$ cat src/rtl/output_display.sv
// ----------------------------------------------------------------------------
// output_display
//
// Output-register stage that sits downstream of the CPU bus. The bus value is
// captured when the output-in line is asserted on a rising edge of the CPU
// clock. The captured value is converted to decimal by a sequential
// double-dabble engine, either as an unsigned value or as two's complement.
// The result drives a 4-digit multiplexed 7-segment display showing the sign,
// hundreds, tens and ones digits.
//
// The block runs entirely on the fast system clock. cpuClk is not used as a
// clock here: it is sampled as data and its rising edges are detected.
//
// Ports:
//   clk          fast system clock, all state updates on the rising edge
//   rst          asynchronous active-high reset
//   cpuClk       gated CPU clock, synchronous to clk, sampled for rising edges
//   oi           output-in control line
//   data[7:0]    CPU bus
//   signed_mode  1 = show the captured value as two's complement
//   value[7:0]   captured output register
//   busy         decimal conversion in progress
//   seg[6:0]     segments {g,f,e,d,c,b,a}, active-high
//   digit_sel    one-hot digit enable: bit0 ones, bit1 tens, bit2 hundreds,
//                bit3 sign
//
// Conversion handshake: busy rises on the cycle after a capture and falls on
// the first cycle in which the new digits are on the display. A capture while
// busy restarts the conversion; only the latest capture is ever displayed.
// ----------------------------------------------------------------------------
module output_display #(
    parameter int REFRESH_DIV = 1024
) (
    input  logic       clk,
    input  logic       rst,
    input  logic       cpuClk,
    input  logic       oi,
    input  logic [7:0] data,
    input  logic       signed_mode,
    output logic [7:0] value,
    output logic       busy,
    output logic [6:0] seg,
    output logic [3:0] digit_sel
);

    localparam int CW = (REFRESH_DIV > 2) ? $clog2(REFRESH_DIV) : 1;
    localparam logic [CW-1:0] REFRESH_LAST = CW'(REFRESH_DIV - 1);

    typedef enum logic [1:0] {
        S_IDLE  = 2'd0,
        S_SHIFT = 2'd1,
        S_DONE  = 2'd2
    } state_t;

    // ------------------------------------------------------------------
    // Registers
    // ------------------------------------------------------------------
    logic          r_cpu_clk_q;
    logic [7:0]    r_value;
    state_t        r_state;
    logic          r_busy;
    logic [7:0]    r_mag;
    logic [11:0]   r_bcd;
    logic [2:0]    r_shift_cnt;
    logic          r_neg_pend;
    logic [3:0]    r_hun;
    logic [3:0]    r_ten;
    logic [3:0]    r_one;
    logic          r_neg;
    logic [CW-1:0] r_refresh_cnt;
    logic [1:0]    r_digit_idx;

    // ------------------------------------------------------------------
    // Combinational helpers
    // ------------------------------------------------------------------
    logic        w_rise;
    logic        w_capture;
    logic        w_neg;
    logic [7:0]  w_mag;
    logic [11:0] w_bcd_adj;
    logic [19:0] w_shifted;

    assign w_rise    = cpuClk & ~r_cpu_clk_q;
    assign w_capture = w_rise & oi;

    // Negative two's-complement values are converted as their magnitude.
    // 8'h80 negates to itself, which read as unsigned is the required 128.
    assign w_neg = signed_mode & data[7];
    assign w_mag = w_neg ? (~data + 8'd1) : data;

    // Double-dabble step: every BCD nibble >= 5 gets +3 before the shift.
    always_comb begin
        w_bcd_adj = r_bcd;
        for (int i = 0; i < 3; i++) begin
            if (r_bcd[i*4 +: 4] >= 4'd5) begin
                w_bcd_adj[i*4 +: 4] = r_bcd[i*4 +: 4] + 4'd3;
            end
        end
    end

    assign w_shifted = {w_bcd_adj, r_mag} << 1;

    // ------------------------------------------------------------------
    // Capture and conversion FSM
    // ------------------------------------------------------------------
    always_ff @(posedge clk or posedge rst) begin
        if (rst) begin
            r_cpu_clk_q <= 1'b0;
            r_value     <= 8'd0;
            r_state     <= S_IDLE;
            r_busy      <= 1'b0;
            r_mag       <= 8'd0;
            r_bcd       <= 12'd0;
            r_shift_cnt <= 3'd0;
            r_neg_pend  <= 1'b0;
            r_hun       <= 4'd0;
            r_ten       <= 4'd0;
            r_one       <= 4'd0;
            r_neg       <= 1'b0;
        end else begin
            r_cpu_clk_q <= cpuClk;
            // A capture always wins, including over a conversion in flight:
            // the engine restarts and the aborted result is dropped.
            if (w_capture) begin
                r_value     <= data;
                r_mag       <= w_mag;
                r_neg_pend  <= w_neg;
                r_bcd       <= 12'd0;
                r_shift_cnt <= 3'd0;
                r_busy      <= 1'b1;
                r_state     <= S_SHIFT;
            end else begin
                case (r_state)
                    S_SHIFT: begin
                        r_bcd       <= w_shifted[19:8];
                        r_mag       <= w_shifted[7:0];
                        r_shift_cnt <= r_shift_cnt + 3'd1;
                        if (r_shift_cnt == 3'd7) begin
                            r_state <= S_DONE;
                        end
                    end
                    S_DONE: begin
                        r_hun   <= r_bcd[11:8];
                        r_ten   <= r_bcd[7:4];
                        r_one   <= r_bcd[3:0];
                        r_neg   <= r_neg_pend;
                        r_busy  <= 1'b0;
                        r_state <= S_IDLE;
                    end
                    default: begin
                        r_busy  <= 1'b0;
                        r_state <= S_IDLE;
                    end
                endcase
            end
        end
    end

    // ------------------------------------------------------------------
    // Display refresh: free-running, independent of the conversion FSM
    // ------------------------------------------------------------------
    always_ff @(posedge clk or posedge rst) begin
        if (rst) begin
            r_refresh_cnt <= '0;
            r_digit_idx   <= 2'd0;
        end else begin
            if (r_refresh_cnt == REFRESH_LAST) begin
                r_refresh_cnt <= '0;
                r_digit_idx   <= r_digit_idx + 2'd1;
            end else begin
                r_refresh_cnt <= r_refresh_cnt + 1'b1;
            end
        end
    end

    // ------------------------------------------------------------------
    // Segment encoding
    // ------------------------------------------------------------------
    function automatic logic [6:0] seg7(input logic [3:0] d);
        case (d)
            4'd0:    seg7 = 7'h3F;
            4'd1:    seg7 = 7'h06;
            4'd2:    seg7 = 7'h5B;
            4'd3:    seg7 = 7'h4F;
            4'd4:    seg7 = 7'h66;
            4'd5:    seg7 = 7'h6D;
            4'd6:    seg7 = 7'h7D;
            4'd7:    seg7 = 7'h07;
            4'd8:    seg7 = 7'h7F;
            4'd9:    seg7 = 7'h6F;
            default: seg7 = 7'h00;
        endcase
    endfunction

    // Leading zeros are blanked; the ones digit is always lit.
    always_comb begin
        seg = 7'h00;
        case (r_digit_idx)
            2'd0: seg = seg7(r_one);
            2'd1: seg = (r_hun == 4'd0 && r_ten == 4'd0) ? 7'h00 : seg7(r_ten);
            2'd2: seg = (r_hun == 4'd0) ? 7'h00 : seg7(r_hun);
            2'd3: seg = r_neg ? 7'h40 : 7'h00;
            default: seg = 7'h00;
        endcase
    end

    assign digit_sel = 4'b0001 << r_digit_idx;
    assign value     = r_value;
    assign busy      = r_busy;

endmodule
$ cat config.mk
export PLATFORM = ihp-sg13g2
export DESIGN_NAME = output_display
export DESIGN_NICKNAME = d
export VERILOG_FILES = /design/src/rtl/output_display.sv
export SDC_FILE = /design/constraint.sdc
export NUM_CORES = 1
export LEC_CHECK = 0
export ABC_AREA = 1
export BUFFER_PORTS_ARGS = -buffer_cell sg13g2_buf_2
export CELL_PAD_IN_SITES_DETAIL_PLACEMENT = 1
export CELL_PAD_IN_SITES_GLOBAL_PLACEMENT = 1
export CORE_MARGIN = 18
export CORE_UTILIZATION = 43
export CTS_BUF_LIST = sg13g2_buf_8
export CTS_CLUSTER_DIAMETER = 200
export CTS_CLUSTER_SIZE = 5
export DETAILED_ROUTE_END_ITERATION = 12
export GPL_TIMING_DRIVEN = 0
export PLACE_DENSITY_LB_ADDON = 0.1
export SLEW_MARGIN = 20
export SYNTH_ARGS = -nofsm -noshare
export SYNTH_HDL_FRONTEND = slang
export SYNTH_SLANG_ARGS = --single-unit
$ cat constraint.sdc
create_clock -name clk -period 1.5 [get_ports clk]
set_input_delay 0.225 -clock clk [delete_from_list [all_inputs] [get_ports clk]]
set_output_delay 0.225 -clock clk [all_outputs]
set_load 0.02 [all_outputs]
* Yosys cells after proc, flatten, opt, wreduce, memory -nomap -nowiden
Memory sizes are Yosys's and may differ from the RTL's.
Cells that the tools add are included.
** Word-level totals
- Flip-flop bits (word level) :: 61
- Latch bits :: 0
- Memory bits (writable) :: 0
- Bits in read-only memories :: 336
- Word-level logic and storage cells :: 69
- Memories :: 3
** Memory list
- (name not given) :: words 16, width 7, rd ports 1, clocked after Yosys merged registers in 0, wr ports 0, line 180 : case (d)
- (name not given) :: words 16, width 7, rd ports 1, clocked after Yosys merged registers in 0, wr ports 0, line 180
- (name not given) :: words 16, width 7, rd ports 1, clocked after Yosys merged registers in 0, wr ports 0, line 180
** Cells by class
- Add/sub/neg operators :: 7
- Multipliers :: 0
- Divide/modulo/power cells :: 0
- $lt $le $gt $ge :: 3
- Equality and inequality tests :: 9
- Shift-type cells :: 1
- Multiplexer cells :: 20
- Bitwise logic cells :: 6
- Reductions and logical operators :: 6
** Operators by type and width (count)
- 7-bit case mux with 4 select lines :: 1
- 12-bit two-way mux :: 2
- 8-bit two-way mux :: 3
- 7-bit two-way mux :: 3
- 4-bit by 3-bit >= comparator with 1-bit output (second input constant) :: 3
- 10-bit by 1-bit adder with 10-bit output (second input constant) :: 1
- 10-bit equality test (second input constant) :: 1
- 10-bit two-way mux :: 1
- 3-bit two-way mux :: 3
- 4-bit by 2-bit adder with 4-bit output (second input constant) :: 2
- 8-bit by 1-bit adder with 8-bit output (second input constant) :: 1
- 4-bit logical NOT :: 2
- 4-bit two-way mux :: 2
- 8-bit NOT :: 1
- 2-bit equality test (second input constant) :: 3
- 2-bit two-way mux :: 3
- 2-bit by 1-bit equality test with 1-bit output (second input constant) :: 2
- 1-bit by 2-bit left shift with 4-bit output (first input constant) :: 1
- 3-bit by 1-bit adder with 3-bit output (second input constant) :: 1
- 3-bit by 2-bit adder with 3-bit output (second input constant) :: 1
- 1-bit AND :: 3
- 3-bit equality test (second input constant) :: 1
- 3-bit != test (second input constant) :: 1
- 2-bit by 1-bit adder with 2-bit output (second input constant) :: 1
- other kinds (7) :: 9

* Depth between registers and ports, before layout
Gate-level depths: netlist of the first run.
- Depth in word-level cells :: 5
- Mapped depth :: 7
- Gate-level depth less buffers :: 7

* Worst setup path before layout of the first run
Ideal clock, no wire load.
- Path kind :: reg-to-output
- Start point :: register r_ten[1]
- End point :: output seg[1]
- Arrival :: 0.911 ns
- Data required time :: 1.275 ns
- Path slack :: 0.364 ns
- Stages on the path, launching flop included :: 8
- Buffers on the path :: 0
- Cells stage by stage :: dfrbpq_1 > inv_1 > nand2_1 > nor2_1 > nor2b_1 > a21oi_1 > nand2b_1 > nand3_1
** Between the ends
- Cells in the longest elaborated chain, start to end :: 4
** Ends and longest elaborated chain
- start: declaration :: line 67 : logic [3:0] r_ten;
- start signal: assignment :: line 144 : r_ten <= r_bcd[7:4];
- parallel branches: the longest is 2 deep, another holds memory read 16 x 7 bit
- 7-bit two-way mux (*) :: line 200 : 2'd1: seg = (r_hun == 4'd0 && r_ten == 4'd0) ? 7'h00 : seg7(r_ten);
- 7-bit case mux with 4 select lines (*) :: line 198 : case (r_digit_idx)
- end: declaration :: line 42 : output logic [6:0] seg,
Mark *: on every way between the ends.

* Final worst setup path of the first run
- Start point :: register r_ten[1]
- End point :: output seg[4]
Same word-level chain as after synthesis.

==> flow_summary.toml, run 1 <==
[outcome]
outcome = "finished with violations"
violations_in_the_final_reports = "fanout limit"

[sta]
achievable-frequency_mhz = 727.3
hold-worst-slack_ns = 0.1001
slew_violations = 0
timing_hold_violations_final = 0
rsz_0062_raised_after_global_routing = "no"
timing.clock.skew_ns = 0.003915
layout_worst_path_cycle_share_pct = 91.66
finalCriticalPeriod_ns = 1.375
maxSlewHeadroom_pct = 90.01
finalSetupViolCount = 0
fanout_violations = 1
worst_slew_pin_slew_ns = 0.2505

[grt]
grt.total_usage_pct = 7.084
number_of_global_route_vias_before_repair = 2944
use_metal3_pct = 10.63
globalRoute.totalOverflow = 0
use_metal2_pct = 18.61
grt_pass1_wl_mm = 17.86
use_metal4_pct = 0
antenna_violations_before_repair = 0
grt.busiest_layer = "Metal2"
grt_max_degree = 17

[floorplan]
die_extent_in_x_um = 150.2
core_mm2 = 0.01247
overall_die_area_mm2 = 0.02255
initial_utilization_pct = 44.93
tap_cells = 0
cell_rows = 29
ioPinCount = 33
floorplan.die.height_um = 150.2

[power]
vdd.ir_drop.worst_mv = 6.047
leakagePower_uw = 0.3570
power.density_mw_per_mm2 = 850.7

[logic_synthesis]
post_synth_main_area_contributors = "sg13g2_dfrbpq_1 53%, sg13g2_o21ai_1 9.7%, sg13g2_nand2_1 7.6%"
postSynthCellCount = 375
synth_warnings = 1
ys_ff_latch = 61
yosys.cell_types.count = 23
post_synth.cell_area_avg_um2 = 14.94
yosys.cell_count.top_type = "sg13g2_dfrbpq_1"
synth_area_mm2 = 0.005603
netlist.top_cell.by_area = "sg13g2_dfrbpq_1"
synth.cells.most_frequent = "61 x sg13g2_dfrbpq_1, 60 x sg13g2_o21ai_1, 59 x sg13g2_nand2_1, 56 x sg13g2_inv_1, 32 x sg13g2_nand3_1"
synth_ff_type = "sg13g2_dfrbpq_1"
syn-num-nets = 388
seq_area_frac_synth_pct = 53.34
synth_top_area_share_pct = 53.34

[detailed_routing]
drt-initial-drc-count = 165
detail_route.wirelength.metal2_mm = 6.356
drt_wl_total_mm = 11.03
metal4WireLength_um = 54
num_vias = 2716
via_per_inst = 6.022
routedWlPerCell_um = 24.46
ant_nets = 0
dr_wl_metal3_mm = 4.622
length_of_the_first_detailed_routing_pass_in_iterations = 4
drc = 0

[worst_setup_path]
cp_max_fo = 6
critical_path.endpoint_type = "primary output"
start_kind = "register"
setup.worst_path.class = "reg -> out"
worst_r2r_path_depth = 10
crit_required_ns = 1.27
worstPathArrival_ns = 1.15

[place]
finalWeightedCongestion = 0.4640
numPlacedInstances = 427
port_buffers = 32
place_hpwl_mm = 8.592

[cts]
cts-htree-levels = 4
clkSinkCount = 61
worst_setup_hold_path_clk_slew_ns = 0.03
cts.root.buffer_cell = "sg13g2_buf_8"
max-clock-path-buffers = 2
ctsHoldBuffers = 0
clock_latency_ns = 0.22
tritoncts = "done"
cts-buffers-inserted = 17

[finish]
synthToLayoutAreaGrowth_pct = 16.74
design.final.nets = 463
finalNonFillerCells = 451
drive_gt1_share_pct = 16.41
fillCellCount = 886
antenna_diode_instance_count = 0

[worst_hold_path]
whs_path_depth = 1
hp-class = "in -> reg"

[job]
maxCapViolations = 0
[repair_timing]
| action | CTS | global route |
|---|---|---|
| pin swaps | 0 | 2 |
| resized for setup | 4 | 12 |
| setup buffers | 0 | 5 |
| setup endpoints to repair | 14 | 23 |
[where the power goes]
| part | switching, µW | total (µW) | internal, µW |
|---|---|---|---|
| logic | 833 | 1330 | 501 |
| clock network | 462 | 1290 | 828 |
| registers | 192 | 2940 | 2750 |
| total | 1490 | 5560 | 4080 |
[layer usage]
metal,vias to the layer above,share of wire [%]
Metal5,-,0
Metal4,0,0.49
Metal1,1443,-
Metal2,1254,58
Metal3,19,42
[registers in the layout, indices dropped and copies added (netlist names), 2 cells and up]
register,cells
r_shift_cnt,3
r_refresh_cnt,10
r_one,4
value,8
r_mag,8
r_hun,4
r_digit_idx,2
r_bcd,12
r_ten,4
r_state,2
[area by class of cell]
cell class	count	area, µm²	share of cell area (%)
Multi-Input combinational cell	249	2270	34.70
Clock buffer	17	401.0	6.130
Inverter	56	310.3	4.743
Clock inverter	3	16.33	0.2497
Buffer	8	63.50	0.9709
Timing Repair Buffer	57	484.4	7.406
Sequential cell	61	2996	45.80
[logic make-up (layout without fill, tap and decap cells)]
group                     Yosys count  in the layout  share of synthesized area [%]
muxes                               2              2                         0.6477
DFF                                61             61                          53.34
and+or+nand+nor                   142            142                          20.89
xor gates and xnor gates            8              8                          2.073
buffers and inverters              65            141                          6.704
AOI/OAI and AO/OA                  97             97                          16.35
[critical path, stage by stage (launching register included)]
cell	delay, ns
sg13g2_dfrbpq_2	0.20
sg13g2_inv_1	0.06
sg13g2_nand2_2	0.08
sg13g2_nor2_2	0.08
sg13g2_nor2b_2	0.12
sg13g2_a21oi_2	0.11
sg13g2_o21ai_1	0.07
sg13g2_nand3_1	0.09
sg13g2_buf_2	0.12
[layout by cell type, fill, tap and decap left out, drive strengths merged]
master / synthesis / final
buf: 9 / 82
nand2: 61 / 61
dfrbpq: 61 / 61
o21ai: 60 / 60
inv: 56 / 59
nand3: 32 / 32
nor2: 26 / 26
a21oi: 22 / 22
a22oi: 10 / 10
nand2b: 5 / 5
a21o: 5 / 5
nor3: 5 / 5
xor2: 4 / 4
xnor2: 4 / 4
nor2b: 4 / 4
nand3b: 3 / 3
and2: 3 / 3
mux2: 2 / 2
nand4: 2 / 2
and3: 1 / 1
[final timing paths]
path | from | end | slack (ns)
min | cpuClk | r_cpu_clk_q$_DFF_PP0_ | 0.10
min in group asynchronous | rst | r_ten[3]$_DFFE_PP0P_ | 0.35
max | r_ten[1]$_DFFE_PP0P_ | seg[4] | 0.13
max in group asynchronous | rst | busy$_DFFE_PP0P_ | 0.36
max reg2reg | r_cpu_clk_q$_DFF_PP0_ | r_mag[4]$_DFFE_PP0P_ | 0.14
min reg2reg | r_refresh_cnt[0]$_DFF_PP0_ | r_refresh_cnt[0]$_DFF_PP0_ | 0.28
[stage by stage]
stage / util, % / instance area [µm²] / TNS, ns / power (µW) / worst slack, ns
after global routing: 52.45 / 6541 / 0 / 5863 / 0.006684
after detailed placement: 48.44 / 6040 / -1.513 / 4229 / -0.2117
after floorplan: - / 5605 / 0 / 3787 / 0.3641
final: 52.45 / 6541 / 0 / 5565 / 0.1251
after global placement: 47.27 / 5895 / 0 / 4151 / 0.1724
after CTS: 51.91 / 6474 / 0 / 5554 / 0.0004271
No activity file was read; power rests on OpenSTA's default activity.
==> run 2: changes to the inputs <==
--- a/config.mk
+++ b/config.mk
@@ -7,10 +7,10 @@
 export LEC_CHECK = 0
 export ABC_AREA = 1
 export BUFFER_PORTS_ARGS = -buffer_cell sg13g2_buf_2
-export CELL_PAD_IN_SITES_DETAIL_PLACEMENT = 1
-export CELL_PAD_IN_SITES_GLOBAL_PLACEMENT = 1
+export CELL_PAD_IN_SITES_DETAIL_PLACEMENT = 2
+export CELL_PAD_IN_SITES_GLOBAL_PLACEMENT = 2
 export CORE_MARGIN = 18
-export CORE_UTILIZATION = 43
+export CORE_UTILIZATION = 35
 export CTS_BUF_LIST = sg13g2_buf_8
 export CTS_CLUSTER_DIAMETER = 200
 export CTS_CLUSTER_SIZE = 5
==> run 2 against run 1 <==
- the run still ends with fanout limit unresolved
- combinational power grew 5%
- critical path depth rose by 1
- clock skew is 0.0018 ns lower
- via count decreased by 0.11%
- register-to-register slack gained 0.04 ns
- clock power about the same
- worst setup slack worse by 0.047 ns
- fmax down 3.3%
- sequential power about the same
- total power rose by 1.4%
- design area is 0.28% higher
- global-route usage shrank 0.66 points
- critical path type unchanged
- critical endpoint is now seg[2]
- largest cell class unchanged
- largest power group unchanged
==> flow_summary.toml, run 2 (same netlist as run 1, synthesis figures left out) <==
[outcome]
outcome = "finished with violations"
violations_in_the_final_reports = "fanout limit"

[sta]
timing.clock.skew_ns = 0.002137
achievable-frequency_mhz = 703.5
finalSetupViolCount = 0
finalCriticalPeriod_ns = 1.421
maxSlewHeadroom_pct = 89.90
layout_worst_path_cycle_share_pct = 94.77
slew_violations = 0
hold-worst-slack_ns = 0.09722
timing_hold_violations_final = 0
worst_slew_pin_slew_ns = 0.2532
fanout_violations = 1

[place]
finalWeightedCongestion = 0.4648
port_buffers = 32
place_hpwl_mm = 9.087

[grt]
number_of_global_route_vias_before_repair = 2992
grt.total_usage_pct = 6.421
antenna_violations_before_repair = 0
globalRoute.totalOverflow = 0
grt_pass1_wl_mm = 19.13
grt_max_degree = 17

[finish]
drive_gt1_share_pct = 16.78
antenna_diode_instance_count = 0
largest_reg_flops = 12
layout_top_registers = "r_bcd: 12 flops, r_refresh_cnt: 10 flops"
design.final.nets = 465
registers.top_by_ff_count = "r_bcd"
layout.cells.most_common_list = "60 x sg13g2_o21ai_1, 58 x sg13g2_nand2_1, 56 x sg13g2_inv_1, 56 x sg13g2_dfrbpq_1, 38 x sg13g2_buf_2"
fillCellCount = 1089
layout_commonest_cell = "sg13g2_o21ai_1"
synthToLayoutAreaGrowth_pct = 17.07

[worst_setup_path]
worst_path_dominant_cell_family = "simple AND/OR/NAND/NOR gates"
critical_path.endpoint_type = "primary output"
crit_required_ns = 1.27
cp_cell_sequence = "inv_1 > nand2_2 > nor2_2 > nor2b_2 > a21oi_2 > buf_1 > nand2_1 > nand3_1 > buf_2"
worst_r2r_path_depth = 8
worst_path_slowest_cell = "sg13g2_dfrbpq_2"
cp.buffers_inverters = 3
crit_cells = 9
crit_path_max_incr_delay_ns = 0.20
start_kind = "register"
cp_max_fo = 6
setup.worst_path.class = "reg -> out"
worstPathArrival_ns = 1.20

[power]
comb_pwr_share_pct = 24.7
share_seq_of_total_power_pct = 52.2
p_sw_uw = 1544
p_int_uw = 4100
leakagePower_uw = 0.5903
p_sw_share_pct = 27.36
power.density_mw_per_mm2 = 860.6
vdd.ir_drop.worst_mv = 23.19
report.power.total_uw = 5645
clkPwrFrac_pct = 23.1

[cts]
clock_latency_ns = 0.22
worst_setup_hold_path_clk_slew_ns = 0.03
tritoncts = "done"
max-clock-path-buffers = 2
clkSinkCount = 61
cts-htree-levels = 4
cts.root.buffer_cell = "sg13g2_buf_8"
cts-buffers-inserted = 17
ctsHoldBuffers = 0

[detailed_routing]
routedWlPerCell_um = 26.42
drt_wl_total_mm = 11.97
drc = 0
ant_nets = 0
length_of_the_first_detailed_routing_pass_in_iterations = 4
num_vias = 2713
drt-initial-drc-count = 146
via_per_inst = 5.989

[floorplan]
ioPinCount = 33
overall_die_area_mm2 = 0.02641
initial_utilization_pct = 35.58
core_mm2 = 0.01575
die_extent_in_x_um = 162.5
tap_cells = 0
floorplan.die.height_um = 162.5
cell_rows = 33

[worst_hold_path]
hp-class = "in -> reg"
whs_path_depth = 1

[job]
maxCapViolations = 0
==> run 2: cell type report <==
| type | count | area [µm²] | share of cell area [%] |
|---|---|---|---|
| Sequential cell | 61 | 2997 | 45.70 |
| Buffer | 9 | 70.76 | 1.079 |
| Multi-Input combinational cell | 249 | 2279 | 34.74 |
| Inverter | 56 | 310.3 | 4.730 |
| Clock inverter | 3 | 16.33 | 0.2490 |
| Timing Repair Buffer | 58 | 484.4 | 7.386 |
| Clock buffer | 17 | 401.0 | 6.113 |
==> run 2: power groups by stage <==
stage	registers, µW	clock network [µW]	logic, µW
after floorplan	2920	0	869
after global placement	2940	0	1240
after detailed placement	2950	0	1300
after CTS	2940	1330	1340
after global routing	2990	1390	1570
final	2940	1300	1400
==> run 2: worst paths after layout <==
check | slack, ns | from | endpoint
worst max-delay path | 0.08 | r_ten[1]$_DFFE_PP0P_ | seg[2]
worst min register to register | 0.28 | r_refresh_cnt[1]$_DFF_PP0_ | r_refresh_cnt[1]$_DFF_PP0_
worst max register to register | 0.18 | r_cpu_clk_q$_DFF_PP0_ | r_one[0]$_DFFE_PP0P_
max in group asynchronous | 0.33 | rst | value[7]$_DFFE_PP0P_
min in group asynchronous | 0.36 | rst | r_ten[1]$_DFFE_PP0P_
worst min-delay path | 0.1 | cpuClk | r_cpu_clk_q$_DFF_PP0_
==> run 2: per-layer routing <==
layer,GRT usage [%],vias up,routed length [µm]
Metal3,9.773,15,4993
Metal4,0,0,48
Metal5,0,-,0
Metal2,16.71,1254,6926
Metal1,-,1444,-
==> run 2: what timing repair did <==
item / 4_1_cts / 5_1_grt
setup buffers: 1 / 6
pin swaps: 1 / 2
endpoints found under the setup margin: 6 / 21
gates resized for setup: 2 / 16
==> run 2: through the flow <==
step	utilization, %	TNS, ns	instance area (µm²)	cells	setup WS, ns
4_1_cts	41.06	0	6467	447	0.004618
2_1_floorplan	-	0	5605	375	0.3641
5_1_grt	41.65	-0.01932	6559	453	-0.01932
6_report	41.65	0	6559	453	0.07852
3_5_place_dp	38.31	0	6033	426	0.004427
3_3_place_gp	37.44	0	5895	407	0.1912
